## config.mk

```make
export PLATFORM = ihp-sg13g2
export DESIGN_NAME = dmem_arbiter
export DESIGN_NICKNAME = d
export VERILOG_FILES = /design/src/rtl/dmem_arbiter_pkg.sv /design/src/rtl/dmem_arbiter_return_tracker.sv /design/src/rtl/dmem_arbiter.sv
export SDC_FILE = /design/constraint.sdc
export NUM_CORES = 1
export LEC_CHECK = 0
export BUFFER_PORTS_ARGS = -buffer_cell sg13g2_buf_2
export CAP_MARGIN = 30
export CORE_MARGIN = 22
export CORE_UTILIZATION = 39
export CTS_CLUSTER_SIZE = 7
export DETAILED_ROUTE_END_ITERATION = 10
export GPL_TIMING_DRIVEN = 0
export PLACE_DENSITY = 0.95
export SETUP_SLACK_MARGIN = 0.02
export SLEW_MARGIN = 20
export SYNTH_ARGS = -nofsm -noshare
export SYNTH_HDL_FRONTEND = slang
export SYNTH_SLANG_ARGS = --single-unit
```

## constraint.sdc

```tcl
create_clock -name clk -period 1.53 [get_ports clk]
set_input_delay 0.0765 -clock clk [delete_from_list [all_inputs] [get_ports clk]]
set_output_delay 0.0765 -clock clk [all_outputs]
set_load 0.01 [all_outputs]
```

## src/rtl/dmem_arbiter_pkg.sv

```systemverilog
// Shared types and constants for the data-memory arbiter slice.
package Dmem_arb_types;

  localparam int unsigned CNT_WIDTH = 4;

  typedef enum logic {LS_PRIO, EXT_BURST} Arb_state;

  typedef enum logic [1:0] {OWNER_NONE, OWNER_LS, OWNER_EXT} Mem_owner;

  function automatic logic [CNT_WIDTH-1:0] sat_inc(input logic [CNT_WIDTH-1:0] v,
                                                   input logic [CNT_WIDTH-1:0] lim);
    return (v >= lim) ? lim : v + 1'b1;
  endfunction

endpackage

```

## src/rtl/dmem_arbiter_return_tracker.sv

```systemverilog
// Remembers who owned memory last cycle and steers the 1-cycle-late read data.
module dmem_return_tracker
  import Dmem_arb_types::*;
#(
  parameter int unsigned DATA_WIDTH = 32
) (
  input  logic                  clk,
  input  logic                  reset,
  input  logic                  i_ls_gnt,
  input  logic                  i_ext_gnt,
  input  logic                  i_we,
  input  logic [DATA_WIDTH-1:0] i_mem_rdata,
  output logic                  o_ext_rvalid,
  output logic [DATA_WIDTH-1:0] o_ext_rdata,
  output logic [DATA_WIDTH-1:0] o_ls_rdata
);

  Mem_owner r_owner;
  logic     r_rd;

  always_ff @(posedge clk) begin
    if (reset) begin
      r_owner <= OWNER_NONE;
      r_rd    <= 1'b0;
    end else begin
      if (i_ext_gnt)     r_owner <= OWNER_EXT;
      else if (i_ls_gnt) r_owner <= OWNER_LS;
      else               r_owner <= OWNER_NONE;
      r_rd <= (i_ext_gnt | i_ls_gnt) & ~i_we;
    end
  end

  always_comb begin
    o_ext_rvalid = (r_owner == OWNER_EXT) & r_rd;
    o_ext_rdata  = o_ext_rvalid ? i_mem_rdata : '0;
    // ls return is gated by ownership only; the pipeline knows whether it issued a read
    o_ls_rdata   = (r_owner == OWNER_LS) ? i_mem_rdata : '0;
  end

endmodule

```

## src/rtl/dmem_arbiter.sv

```systemverilog
// Arbitrates the single-ported data memory between load/store and an external port,
// with starvation forcing and bounded locked bursts for the external side.
module dmem_arbiter
  import Dmem_arb_types::*;
#(
  parameter int unsigned ADDR_WIDTH = 10,
  parameter int unsigned DATA_WIDTH = 32,
  parameter int unsigned MAX_STARVE = 4,
  parameter int unsigned MAX_BURST  = 8
) (
  input  logic                  clk,
  input  logic                  reset,
  input  logic                  ls_en,
  input  logic                  ls_we,
  input  logic [ADDR_WIDTH-1:0] ls_addr,
  input  logic [3:0]            ls_be,
  input  logic [DATA_WIDTH-1:0] ls_wdata,
  output logic                  ls_stall,
  output logic [DATA_WIDTH-1:0] ls_rdata,
  input  logic                  ext_req,
  input  logic                  ext_lock,
  input  logic                  ext_we,
  input  logic [ADDR_WIDTH-1:0] ext_addr,
  input  logic [3:0]            ext_be,
  input  logic [DATA_WIDTH-1:0] ext_wdata,
  output logic                  ext_gnt,
  output logic                  ext_rvalid,
  output logic [DATA_WIDTH-1:0] ext_rdata,
  output logic                  mem_en,
  output logic                  mem_we,
  output logic [ADDR_WIDTH-1:0] mem_addr,
  output logic [3:0]            mem_be,
  output logic [DATA_WIDTH-1:0] mem_wdata,
  input  logic [DATA_WIDTH-1:0] mem_rdata
);

  localparam logic [CNT_WIDTH-1:0] STARVE_LIM = CNT_WIDTH'(MAX_STARVE);
  localparam logic [CNT_WIDTH-1:0] BURST_LIM  = CNT_WIDTH'(MAX_BURST);

  Arb_state               r_state, w_state_nxt;
  logic [CNT_WIDTH-1:0]   r_starve, w_starve_nxt;
  logic [CNT_WIDTH-1:0]   r_burst, w_burst_nxt, w_burst_inc;
  logic                   w_ext_gnt, w_ls_gnt;

  always_ff @(posedge clk) begin
    if (reset) begin
      r_state  <= LS_PRIO;
      r_starve <= '0;
      r_burst  <= '0;
    end else begin
      r_state  <= w_state_nxt;
      r_starve <= w_starve_nxt;
      r_burst  <= w_burst_nxt;
    end
  end

  always_comb begin
    w_ext_gnt   = 1'b0;
    w_state_nxt = r_state;
    w_burst_nxt = r_burst;
    w_burst_inc = r_burst + 1'b1;
    case (r_state)
      LS_PRIO: begin
        w_ext_gnt = ext_req & (~ls_en | (r_starve == STARVE_LIM));
        if (w_ext_gnt && ext_lock && (MAX_BURST > 1)) begin
          w_state_nxt = EXT_BURST;
          w_burst_nxt = CNT_WIDTH'(1);
        end
      end
      EXT_BURST: begin
        w_ext_gnt = ext_req;
        if (!ext_req || !ext_lock || (w_burst_inc >= BURST_LIM)) begin
          w_state_nxt = LS_PRIO;
          w_burst_nxt = '0;
        end else begin
          w_burst_nxt = w_burst_inc;
        end
      end
      default: begin
        w_state_nxt = LS_PRIO;
        w_burst_nxt = '0;
      end
    endcase
    w_ls_gnt     = ls_en & ~w_ext_gnt;
    w_starve_nxt = (ext_req && !w_ext_gnt) ? sat_inc(r_starve, STARVE_LIM) : '0;
  end

  always_comb begin
    mem_en    = 1'b0;
    mem_we    = 1'b0;
    mem_addr  = '0;
    mem_be    = '0;
    mem_wdata = '0;
    if (w_ext_gnt) begin
      mem_en    = 1'b1;
      mem_we    = ext_we;
      mem_addr  = ext_addr;
      mem_be    = ext_be;
      mem_wdata = ext_wdata;
    end else if (w_ls_gnt) begin
      mem_en    = 1'b1;
      mem_we    = ls_we;
      mem_addr  = ls_addr;
      mem_be    = ls_be;
      mem_wdata = ls_wdata;
    end
  end

  assign ext_gnt  = w_ext_gnt;
  assign ls_stall = ls_en & ~w_ls_gnt;

  dmem_return_tracker #(
    .DATA_WIDTH(DATA_WIDTH)
  ) u_ret (
    .clk         (clk),
    .reset       (reset),
    .i_ls_gnt    (w_ls_gnt),
    .i_ext_gnt   (w_ext_gnt),
    .i_we        (mem_we),
    .i_mem_rdata (mem_rdata),
    .o_ext_rvalid(ext_rvalid),
    .o_ext_rdata (ext_rdata),
    .o_ls_rdata  (ls_rdata)
  );

endmodule

```

==> impl_metrics.toml, run 1 <==
[run_status]
outcome = "finished clean"

[die]
die_h_um = 133
die_area_mm2 = 0.0176
core_area_mm2 = 0.00768
core.rowCount = 23
ios = 246
initial_core_util = 0.401
die_w_um = 133
n_tap_cell = 0

[clock_tree]
clockBufferDepth = 2
cts_sinks = 11
cts_root_buf = "buf_4"
hold_buffers = 0
htree_num_levels = 1
cts_buffers = 3
path_clk_slew_ns = 0.04
cts_tree = "built"
clock_latency_ns = 0.17

[drt]
wl_per_cell_um = 29.8
drtIter0Drc = 160
via_per_inst = 4.82
firstDrtPassIters = 4
drc = 0
wirelength_um = 15100
dr_total_vias = 2441
antenna_left = 0

[power]
leakage_nw = 178
peakVddDrop_v = 0.00410
swShare = 0.260
power_frac_seq = 0.388
p_sw_w = 0.000270
clkPwrFrac = 0.126
share_comb_of_total_power = 0.486
p_per_area_mw_per_mm2 = 186
intPower_w = 0.000769

[critical_path]
max_stage_delay_ns = 0.20
worst_path_max_delay_cell = "dfrbpq_2"
regToRegEndpoint = "u_ret.r_rd"
crit_start = "r_starve[2]"
cp-start-kind = "flip-flop"
regToRegSetupSlack_ns = 0.46
worstRegToRegCells = 8
cp.arrival_ns = 1.33
crit_fanout = 8
criticalPathCategory = "reg2out"
crit_end = "mem_addr[5]"
crit_required_ns = 1.45
cp-end-kind = "primary output"
r2r_start = "r_starve[0]"
crit_chain = "nor2b_2, a21oi_2, nand2b_1, buf_8, buf_16, buf_8, buf_16, buf_4, mux2_1, buf_2"

[sta]
drv_fanout = 0
max_freq_mhz = 709
setup_viol = 0
tns_ns = 0
skew_ns = 0.00196
hold_viol = 0
relSlewSlack = 0.907
final.setup.worst_slack_ns = 0.119
slew_viol_final = 0
rsz0062_at_grt = "no"
worst_slew_pin_slew_ns = 0.232
period_share = 0.922
period_minus_slack_ns = 1.41

[synthesis]
synth.distinct_cells = 27
synth_warnings = 1
ys_seq_elements = 11
synth_top_area_frac = 0.327
ys_top_cells_by_area = "and2_1 33%, mux2_1 28%, dfrbpq_1 18%"
ys_seq_area_frac = 0.175
postSynthCellCount = 229
syn_area_mm2 = 0.00308
post_synth.cell_area_avg_um2 = 13.4
yosys.area.top_type = "and2_1"

[global_routing]
antenna_found_initial = 0
grt_max_degree = 9
grt_pass1_vias = 2456
grt_use_total = 0.110
grt_overflow = 0
grt_pass1_wl_um = 20600

[run]
cap_violations = 0

[cells_and_area]
layoutNonFillerInstCount = 506
fin_util = 0.727
fin_nets = 638
drive_gt1_frac = 0.518
nFillCells = 411
multi_input_area_mm2 = 0.00224
synthToLayoutAreaGrowth_pct = 81.4
final_common_cell = "buf_2"
antenna_cells = 0
layout_common_cells = "245 x buf_2, 111 x and2_1, 47 x mux2_1"
ff_latch_area_um2 = 543

[place]
port_buffers = 245
globalplace.congestion = 0.695
dp_hpwl_um = 13900
dp_cells = 500
post-place-ws_ns = -0.239

[hold_path]
hp-class = "in2reg"
-- cells in the mapped netlist --
library cell,instances
inv_1,2
and2_1,111
o21ai_1,3
nand4_1,2
nor2b_1,1
dfrbpq_1,11
nor3_1,2
a21oi_1,5
xor2_1,1
nor2_1,4
buf_1,11
tielo,1
or3_1,1
nor2b_2,1
and4_1,1
nor4_1,3
a221oi_1,1
nand2_1,5
buf_16,2
mux2_1,47
nand3b_1,1
a21oi_2,1
inv_2,1
nand2b_1,4
tiehi,1
buf_8,4
xnor2_1,2
-- cell type report --
| cell class | instances | share of cell area |
|---|---|---|
| clock inverter | 1 | 0.000975 |
| inverter | 3 | 0.00325 |
| tie | 12 | 0.0156 |
| multi-input combinational | 196 | 0.402 |
| clock buffer | 3 | 0.00780 |
| timing repair buffer | 263 | 0.426 |
| buffer | 17 | 0.0474 |
| sequential | 11 | 0.0972 |
-- cell families after synthesis --
kind of cell	share of synthesized area
AO/OA/AOI/OAI	0.0330
buffers and inverters	0.0920
other	0.00472
AND/OR/NAND/NOR	0.404
multiplexers	0.277
flip-flops	0.175
XOR/XNOR	0.0142
-- power groups by stage --
| stage | combinational [W] | sequential (W) | clock [W] |
|---|---|---|---|
| 6_report | 0.000505 | 0.000403 | 0.000131 |
| 5_1_grt | 0.000538 | 0.000404 | 0.000146 |
| 3_5_place_dp | 0.000498 | 0.000407 | 0 |
| 2_1_floorplan | 0.000232 | 0.000406 | 0 |
| 3_3_place_gp | 0.000472 | 0.000407 | 0 |
| 4_1_cts | 0.000503 | 0.000403 | 0.000135 |
-- metrics by stage --
step | hold WS, ns | cell area [µm²] | total power [W]
final | 0.0810 | 5580 | 0.00104
after global routing | 0.0806 | 5580 | 0.00109
after CTS | 0.0733 | 5560 | 0.00104
after detailed placement | 0.252 | 5490 | 0.000906
after global placement | 0.238 | 5370 | 0.000879
after floorplan | 0.129 | 3150 | 0.000638
-- registers in the layout, summed over array words and instances (netlist names) --
| name | flops |
|---|---|
| r_starve | 4 |
| r_burst | 3 |
| u_ret.r_owner | 2 |
| r_state | 1 |
| u_ret.r_rd | 1 |
-- worst min-delay path by stage --
stage,startpoint,end,cells after the start
after detailed placement,ext_we,u_ret.r_rd,2
after global placement,ext_we,u_ret.r_rd,2
final,ext_we,u_ret.r_rd,2
after global routing,ext_we,u_ret.r_rd,2
after floorplan,reset,r_burst[0],1
after CTS,ext_we,u_ret.r_rd,2
-- worst max-delay path, delay by kind of cell (launching register included) --
kind                   cells  cell delay [ns]
and+or+nand+nor            2             0.23
buffers and inverters      6             0.55
AOI/OAI and AO/OA          1             0.06
muxes                      1             0.14
DFF                        1             0.20
-- metal layers --
metal,global-route usage,vias up,routed length (µm),share of wire
Metal4,0.00160,0,241,0.016
Metal3,0.162,52,6320,0.42
Metal1,-,1301,-,-
Metal5,0,-,0,0
Metal2,0.292,1088,8510,0.56
-- repair_timing --
action	4_1_cts	5_1_grt
gates resized for setup	5	3
setup buffers	1	1
pin swaps	0	0
setup endpoints to repair	40	8
Note: power is estimated with default switching activity, not from simulation.
==> run 2: changes to the inputs <==
- CORE_ASPECT_RATIO: default -> 0.9
==> run 2 against run 1 <==
Non-clock buffer count is 1 lower. Global-route usage is 0.12 points lower. Total power is 0.24% higher. Count of clock-buffer cells in the layout stayed put. Final area is 0.13% lower. Hold slack worse by 0.013 ns. Clock power hardly changed. Core utilization is 0.71 points lower. Setup slack worse by 0.0045 ns. First-iteration DRC count is 11% lower. Critical path type unchanged. Largest cell class unchanged. Largest power group unchanged. Highest routed layer unchanged.
==> impl_metrics.toml, run 2 (synthesized netlist as in run 1, its figures left out) <==
[clock_tree]
cts_tree = "built"
htree_num_levels = 1
cts_root_buf = "buf_4"
clock_latency_ns = 0.17
cts_sinks = 11
path_clk_slew_ns = 0.04
cts_buffers = 3
clockBufferDepth = 2

[cells_and_area]
multi_input_area_mm2 = 0.00225
nFillCells = 397
reg.largest.list = "r_starve: 4 flops, r_burst: 3 flops, u_ret.r_owner: 2 flops"
layout_common_cells = "245 x buf_2, 111 x and2_1, 47 x mux2_1"
ff_latch_area_um2 = 541
final_common_cell = "buf_2"
regMostFlops = "r_starve"
largest_reg_flops = 4
design_area_mm2 = 0.00558
antenna_cells = 0
synthToLayoutAreaGrowth_pct = 81.2
fin_util = 0.720
fin_nets = 637
drive_gt1_frac = 0.517

[global_routing]
antenna_found_initial = 0
grt_overflow = 0
grt_pass1_vias = 2401
grt_use_total = 0.108
grt_max_degree = 9
grt_pass1_wl_um = 20200

[place]
dp_hpwl_um = 13800
placed_area_mm2 = 0.00549
port_buffers = 245
globalplace.congestion = 0.660

[critical_path]
worstRegToRegCells = 8
regToRegEndpoint = "u_ret.r_rd"
cp-start-kind = "flip-flop"
cp-end-kind = "primary output"
regToRegSetupSlack_ns = 0.47
crit_fanout = 8
cp.arrival_ns = 1.34
r2r_start = "r_state"
crit_required_ns = 1.45
criticalPathCategory = "reg2out"

[die]
core_area_mm2 = 0.00774
die_area_mm2 = 0.0177
n_tap_cell = 0
die_w_um = 138
initial_core_util = 0.397
ios = 246
core.rowCount = 22
die_h_um = 128

[power]
p_per_area_mw_per_mm2 = 187
peakVddDrop_v = 0.00369
leakage_nw = 182

[drt]
firstDrtPassIters = 4
drc = 0
drtIter0Drc = 142
wirelength_um = 14900
dr_total_vias = 2409
antenna_left = 0
wl_per_cell_um = 29.5
via_per_inst = 4.77

[sta]
relSlewSlack = 0.909
slew_viol_final = 0
setup_viol = 0
hold_viol = 0
rsz0062_at_grt = "no"
drv_fanout = 0
whs_ns = 0.0678
skew_ns = 0.000288
worst_slew_pin_slew_ns = 0.229
max_freq_mhz = 706
period_minus_slack_ns = 1.42
period_share = 0.925

[run]
cap_violations = 0

[hold_path]
hp-start = "ext_we"
holdPathStages = 2
worst_hold_path.endpoint = "u_ret.r_rd"
hp-class = "in2reg"

[run_status]
outcome = "finished clean"
run 2: cell count changes in the layout (fill, tap and decap cells not counted):
cell	previous run	this run
dfrbpq_2	2	1
dfrbpq_1	9	10
nor2_2	1	0
buf_1	27	26
nand2b_1	4	3
nor2_1	3	4
nand2b_2	0	1
run 2: power breakdown:
part	internal, W	total (W)	switching, W
registers	0.000399	0.000403	0.00000476
clock network	0.0000739	0.000133	0.0000586
logic	0.000297	0.000505	0.000209
run 2: worst max path at each step:
stage | startpoint | end | slack, ns | cells past startpoint
after floorplan | r_state | mem_addr[0] | 0.53 | 7
after global placement | r_state | mem_addr[1] | 0.37 | 8
after detailed placement | r_state | mem_addr[3] | -0.22 | 10
after CTS | r_state | mem_addr[3] | 0.04 | 10
after global routing | r_starve[2] | mem_addr[4] | 0.03 | 10
final | r_starve[2] | mem_addr[4] | 0.11 | 10
run 2: worst max-delay path, stage by stage (launching register included):
cell      delay, ns
dfrbpq_1       0.21
nor2b_2        0.12
a21oi_2        0.06
nand2b_2       0.12
buf_8          0.10
buf_16         0.07
buf_8          0.09
buf_16         0.08
buf_4          0.10
mux2_1         0.14
buf_2          0.09
run 2: timing repair:
action	4_1_cts	5_1_grt
resized for setup	5	2
setup endpoints to repair	40	8
setup buffers	1	0
hold buffers	0	0
hold endpoints to repair	0	0
cloned	0	0
run 2: area by class of cell:
type,instances,share of cell area
clock inverter,1,0.000976
tie,12,0.0156
sequential,11,0.0970
multi-input combinational,196,0.403
inverter,3,0.00325
clock buffer,3,0.00781
buffer,17,0.0475
timing repair buffer,262,0.425
run 2: per-stage QoR:
step | power (W) | worst slack (ns) | setup TNS, ns | cells
global route | 0.00109 | 0.0263 | 0 | 505
floorplan | 0.000638 | 0.534 | 0 | 239
global placement | 0.000879 | 0.370 | 0 | 484
CTS | 0.00104 | 0.0382 | 0 | 505
finish | 0.00104 | 0.114 | 0 | 505
detailed placement | 0.000905 | -0.224 | -1.76 | 500
run 2: routing by layer:
metal | vias to the layer above | part of all wire | wire length, µm | global-route usage
Metal4 | 0 | 0.011 | 161 | 0
Metal3 | 30 | 0.43 | 6360 | 0.164
Metal1 | 1296 | - | - | -
Metal5 | - | 0 | 0 | 0
Metal2 | 1083 | 0.56 | 8360 | 0.289
==> run 3: changes to the inputs <==
- BUFFER_PORTS_ARGS: -buffer_cell sg13g2_buf_2 -> -buffer_cell sg13g2_buf_4
- CORE_UTILIZATION: 39 -> 40
- SYNTH_HIERARCHICAL: default -> 1
==> run 3 against run 2 <==
Die area up 4.1%. Sequential share of layout area down 2.1 points. Clock power about the same. Combinational power is 34% higher. Register-to-register slack got worse by 0.21 ns. Setup slack worse by 0.033 ns. Non-clock buffer count is 3 higher. Core utilization up 18 points. Wire length up 23%. Clock skew is essentially flat. Area after synthesis rose by 8.8%. Sequential power about the same.
==> impl_metrics.toml, run 3 <==
[clock_tree]
cts_root_buf = "buf_4"
cts_buffers = 3
clockBufferDepth = 2
htree_num_levels = 1
clock_latency_ns = 0.17
hold_buffers = 0
cts_sinks = 11
cts_tree = "built"
path_clk_slew_ns = 0.04

[power]
p_sw_w = 0.000301
clkPwrFrac = 0.110
peakVddDrop_v = 0.00513
p_per_area_mw_per_mm2 = 169
intPower_w = 0.000913
share_comb_of_total_power = 0.557
swShare = 0.248
leakage_nw = 151
power_frac_seq = 0.332

[drt]
dr_total_vias = 2732
wl_per_cell_um = 33.9
drtIter0Drc = 129
wirelength_um = 18200
antenna_left = 0
wl_metal4_um = 666
drc = 0
via_per_inst = 5.07
wl_metal2_um = 9650
firstDrtPassIters = 4
wl_metal3_um = 7930

[die]
die_w_um = 140
core_area_mm2 = 0.00798
ios = 246
die_h_um = 131
die_area_mm2 = 0.0184
initial_core_util = 0.420
n_tap_cell = 0
core.rowCount = 22

[synthesis]
synth_top_area_frac = 0.219
syn_area_mm2 = 0.00335
synth.most_common_cell = "and2_1"
synth.distinct_cells = 31
post_synth.cell_area_avg_um2 = 12.7
synth-main-ff-cell = "dfrbpq_1"
synth_warnings = 4
ys_top_cells_by_count = "81 x and2_1, 39 x mux2_1, 35 x inv_1"
ys_seq_area_frac = 0.161
postSynthCellCount = 263
yosys.area.top_type = "and2_1"
ys_top_cells_by_area = "and2_1 22%, mux2_1 21%, dfrbpq_1 16%"
ys_seq_elements = 11

[cells_and_area]
reg.largest.list = "r_starve: 4 flops, r_burst: 3 flops, u_ret/r_owner: 2 flops"
drive_gt1_frac = 0.523
antenna_cells = 0
synthToLayoutAreaGrowth_pct = 114
final_common_cell = "buf_4"
ff_latch_area_um2 = 543
design_area_mm2 = 0.00718
regMostFlops = "r_starve"
layout_common_cells = "251 x buf_4, 81 x and2_1, 39 x mux2_1"
layoutNonFillerInstCount = 539
largest_reg_flops = 4
nFillCells = 266
multi_input_area_mm2 = 0.00221
fin_nets = 671

[sta]
hold_viol = 0
tns_ns = 0
drv_fanout = 0
worst_slew_pin_slew_ns = 0.241
slew_viol_final = 0
period_share = 0.947
relSlewSlack = 0.904
skew_ns = 0.000321
setup_viol = 0
whs_ns = 0.0650
max_freq_mhz = 690
final.setup.worst_slack_ns = 0.0812
period_minus_slack_ns = 1.45

[place]
globalplace.congestion = 0.647
dp_hpwl_um = 16700
placed_area_mm2 = 0.00707
port_buffers = 244
post-place-ws_ns = -0.257
dp_cells = 532

[run_status]
outcome = "finished clean"

[critical_path]
crit_end = "mem_wdata[0]"
cp.arrival_ns = 1.37
crit_required_ns = 1.45
crit_fanout = 8
regToRegSetupSlack_ns = 0.26
worstRegToRegCells = 11
cp-end-kind = "primary output"
criticalPathCategory = "reg2out"
regToRegEndpoint = "u_ret/r_rd"
crit_start = "r_starve[2]"
r2r_start = "r_starve[2]"
cp-start-kind = "flip-flop"

[global_routing]
grt_pass1_vias = 2708
grt_overflow = 0
grt_pass1_wl_um = 25000
antenna_found_initial = 0
grt_max_degree = 9
grt_use_total = 0.129

[hold_path]
hp-class = "in2reg"

[run]
cap_violations = 0
## run 3: cell count changes in the layout (fill, tap and decap cells not counted), moves of 30 or more
cell,change
and2_1,-30
buf_4,+247
buf_2,-243
nor2_1,+30
inv_1,+33
## run 3: how the worst min path moves through the flow
stage	start	to	slack (ns)	cells past startpoint
floorplan	reset	r_burst[0]	0.13	1
global placement	reset	r_burst[2]	0.24	2
detailed placement	reset	r_burst[1]	0.24	2
CTS	reset	u_ret/r_owner[1]	0.06	2
global route	reset	u_ret/r_owner[0]	0.07	2
finish	reset	r_burst[1]	0.06	2
## run 3: area by class of cell
cell class              count  share of cell area
plain buffers              19              0.0546
clock buffers               3             0.00606
clock inverters             1            0.000758
inverters                  35              0.0265
multi-input cells         195               0.307
flip-flops and latches     11              0.0755
tie cells                  12              0.0121
repair buffers            263               0.517
## run 3: power groups by stage
stage / logic, W / registers, W / clock network, W
5_1_grt: 0.000712 / 0.000403 / 0.000148
2_1_floorplan: 0.000254 / 0.000407 / 0
6_report: 0.000677 / 0.000404 / 0.000134
3_3_place_gp: 0.000636 / 0.000407 / 0
4_1_cts: 0.000672 / 0.000404 / 0.000136
3_5_place_dp: 0.000663 / 0.000408 / 0
## run 3: worst max-delay path, cell delays in order, from the launching register on
cell	delay (ns)
dfrbpq_2	0.21
nor2b_2	0.12
a21oi_2	0.08
nand2b_1	0.12
buf_8	0.10
buf_1	0.08
buf_8	0.08
buf_2	0.14
mux2_1	0.17
buf_4	0.10
## run 3: stage by stage
stage / power (W) / utilization
floorplan: 0.000660 / -
global placement: 0.00104 / 0.871
detailed placement: 0.00107 / 0.886
CTS: 0.00121 / 0.896
global route: 0.00126 / 0.900
finish: 0.00121 / 0.900
## run 3: what timing repair did
item / in CTS / in global routing
setup buffers: 1 / 2
setup endpoints to repair: 43 / 23
gates resized for setup: 6 / 3
## run 3: logic make-up after synthesis
kind of cell	Yosys count	synth area share
DFF	11	0.161
muxes	47	0.259
buffers and inverters	54	0.174
xor gates and xnor gates	3	0.0130
AOI/OAI and AO/OA	8	0.0233
and+or+nand+nor	137	0.363
other	3	0.00650
## run 3: layer usage
layer,vias to the layer above,GRT usage,part of all wire
Metal5,-,0,0
Metal4,0,0.00275,0.036
Metal3,89,0.195,0.43
Metal2,1280,0.337,0.53
Metal1,1363,-,-
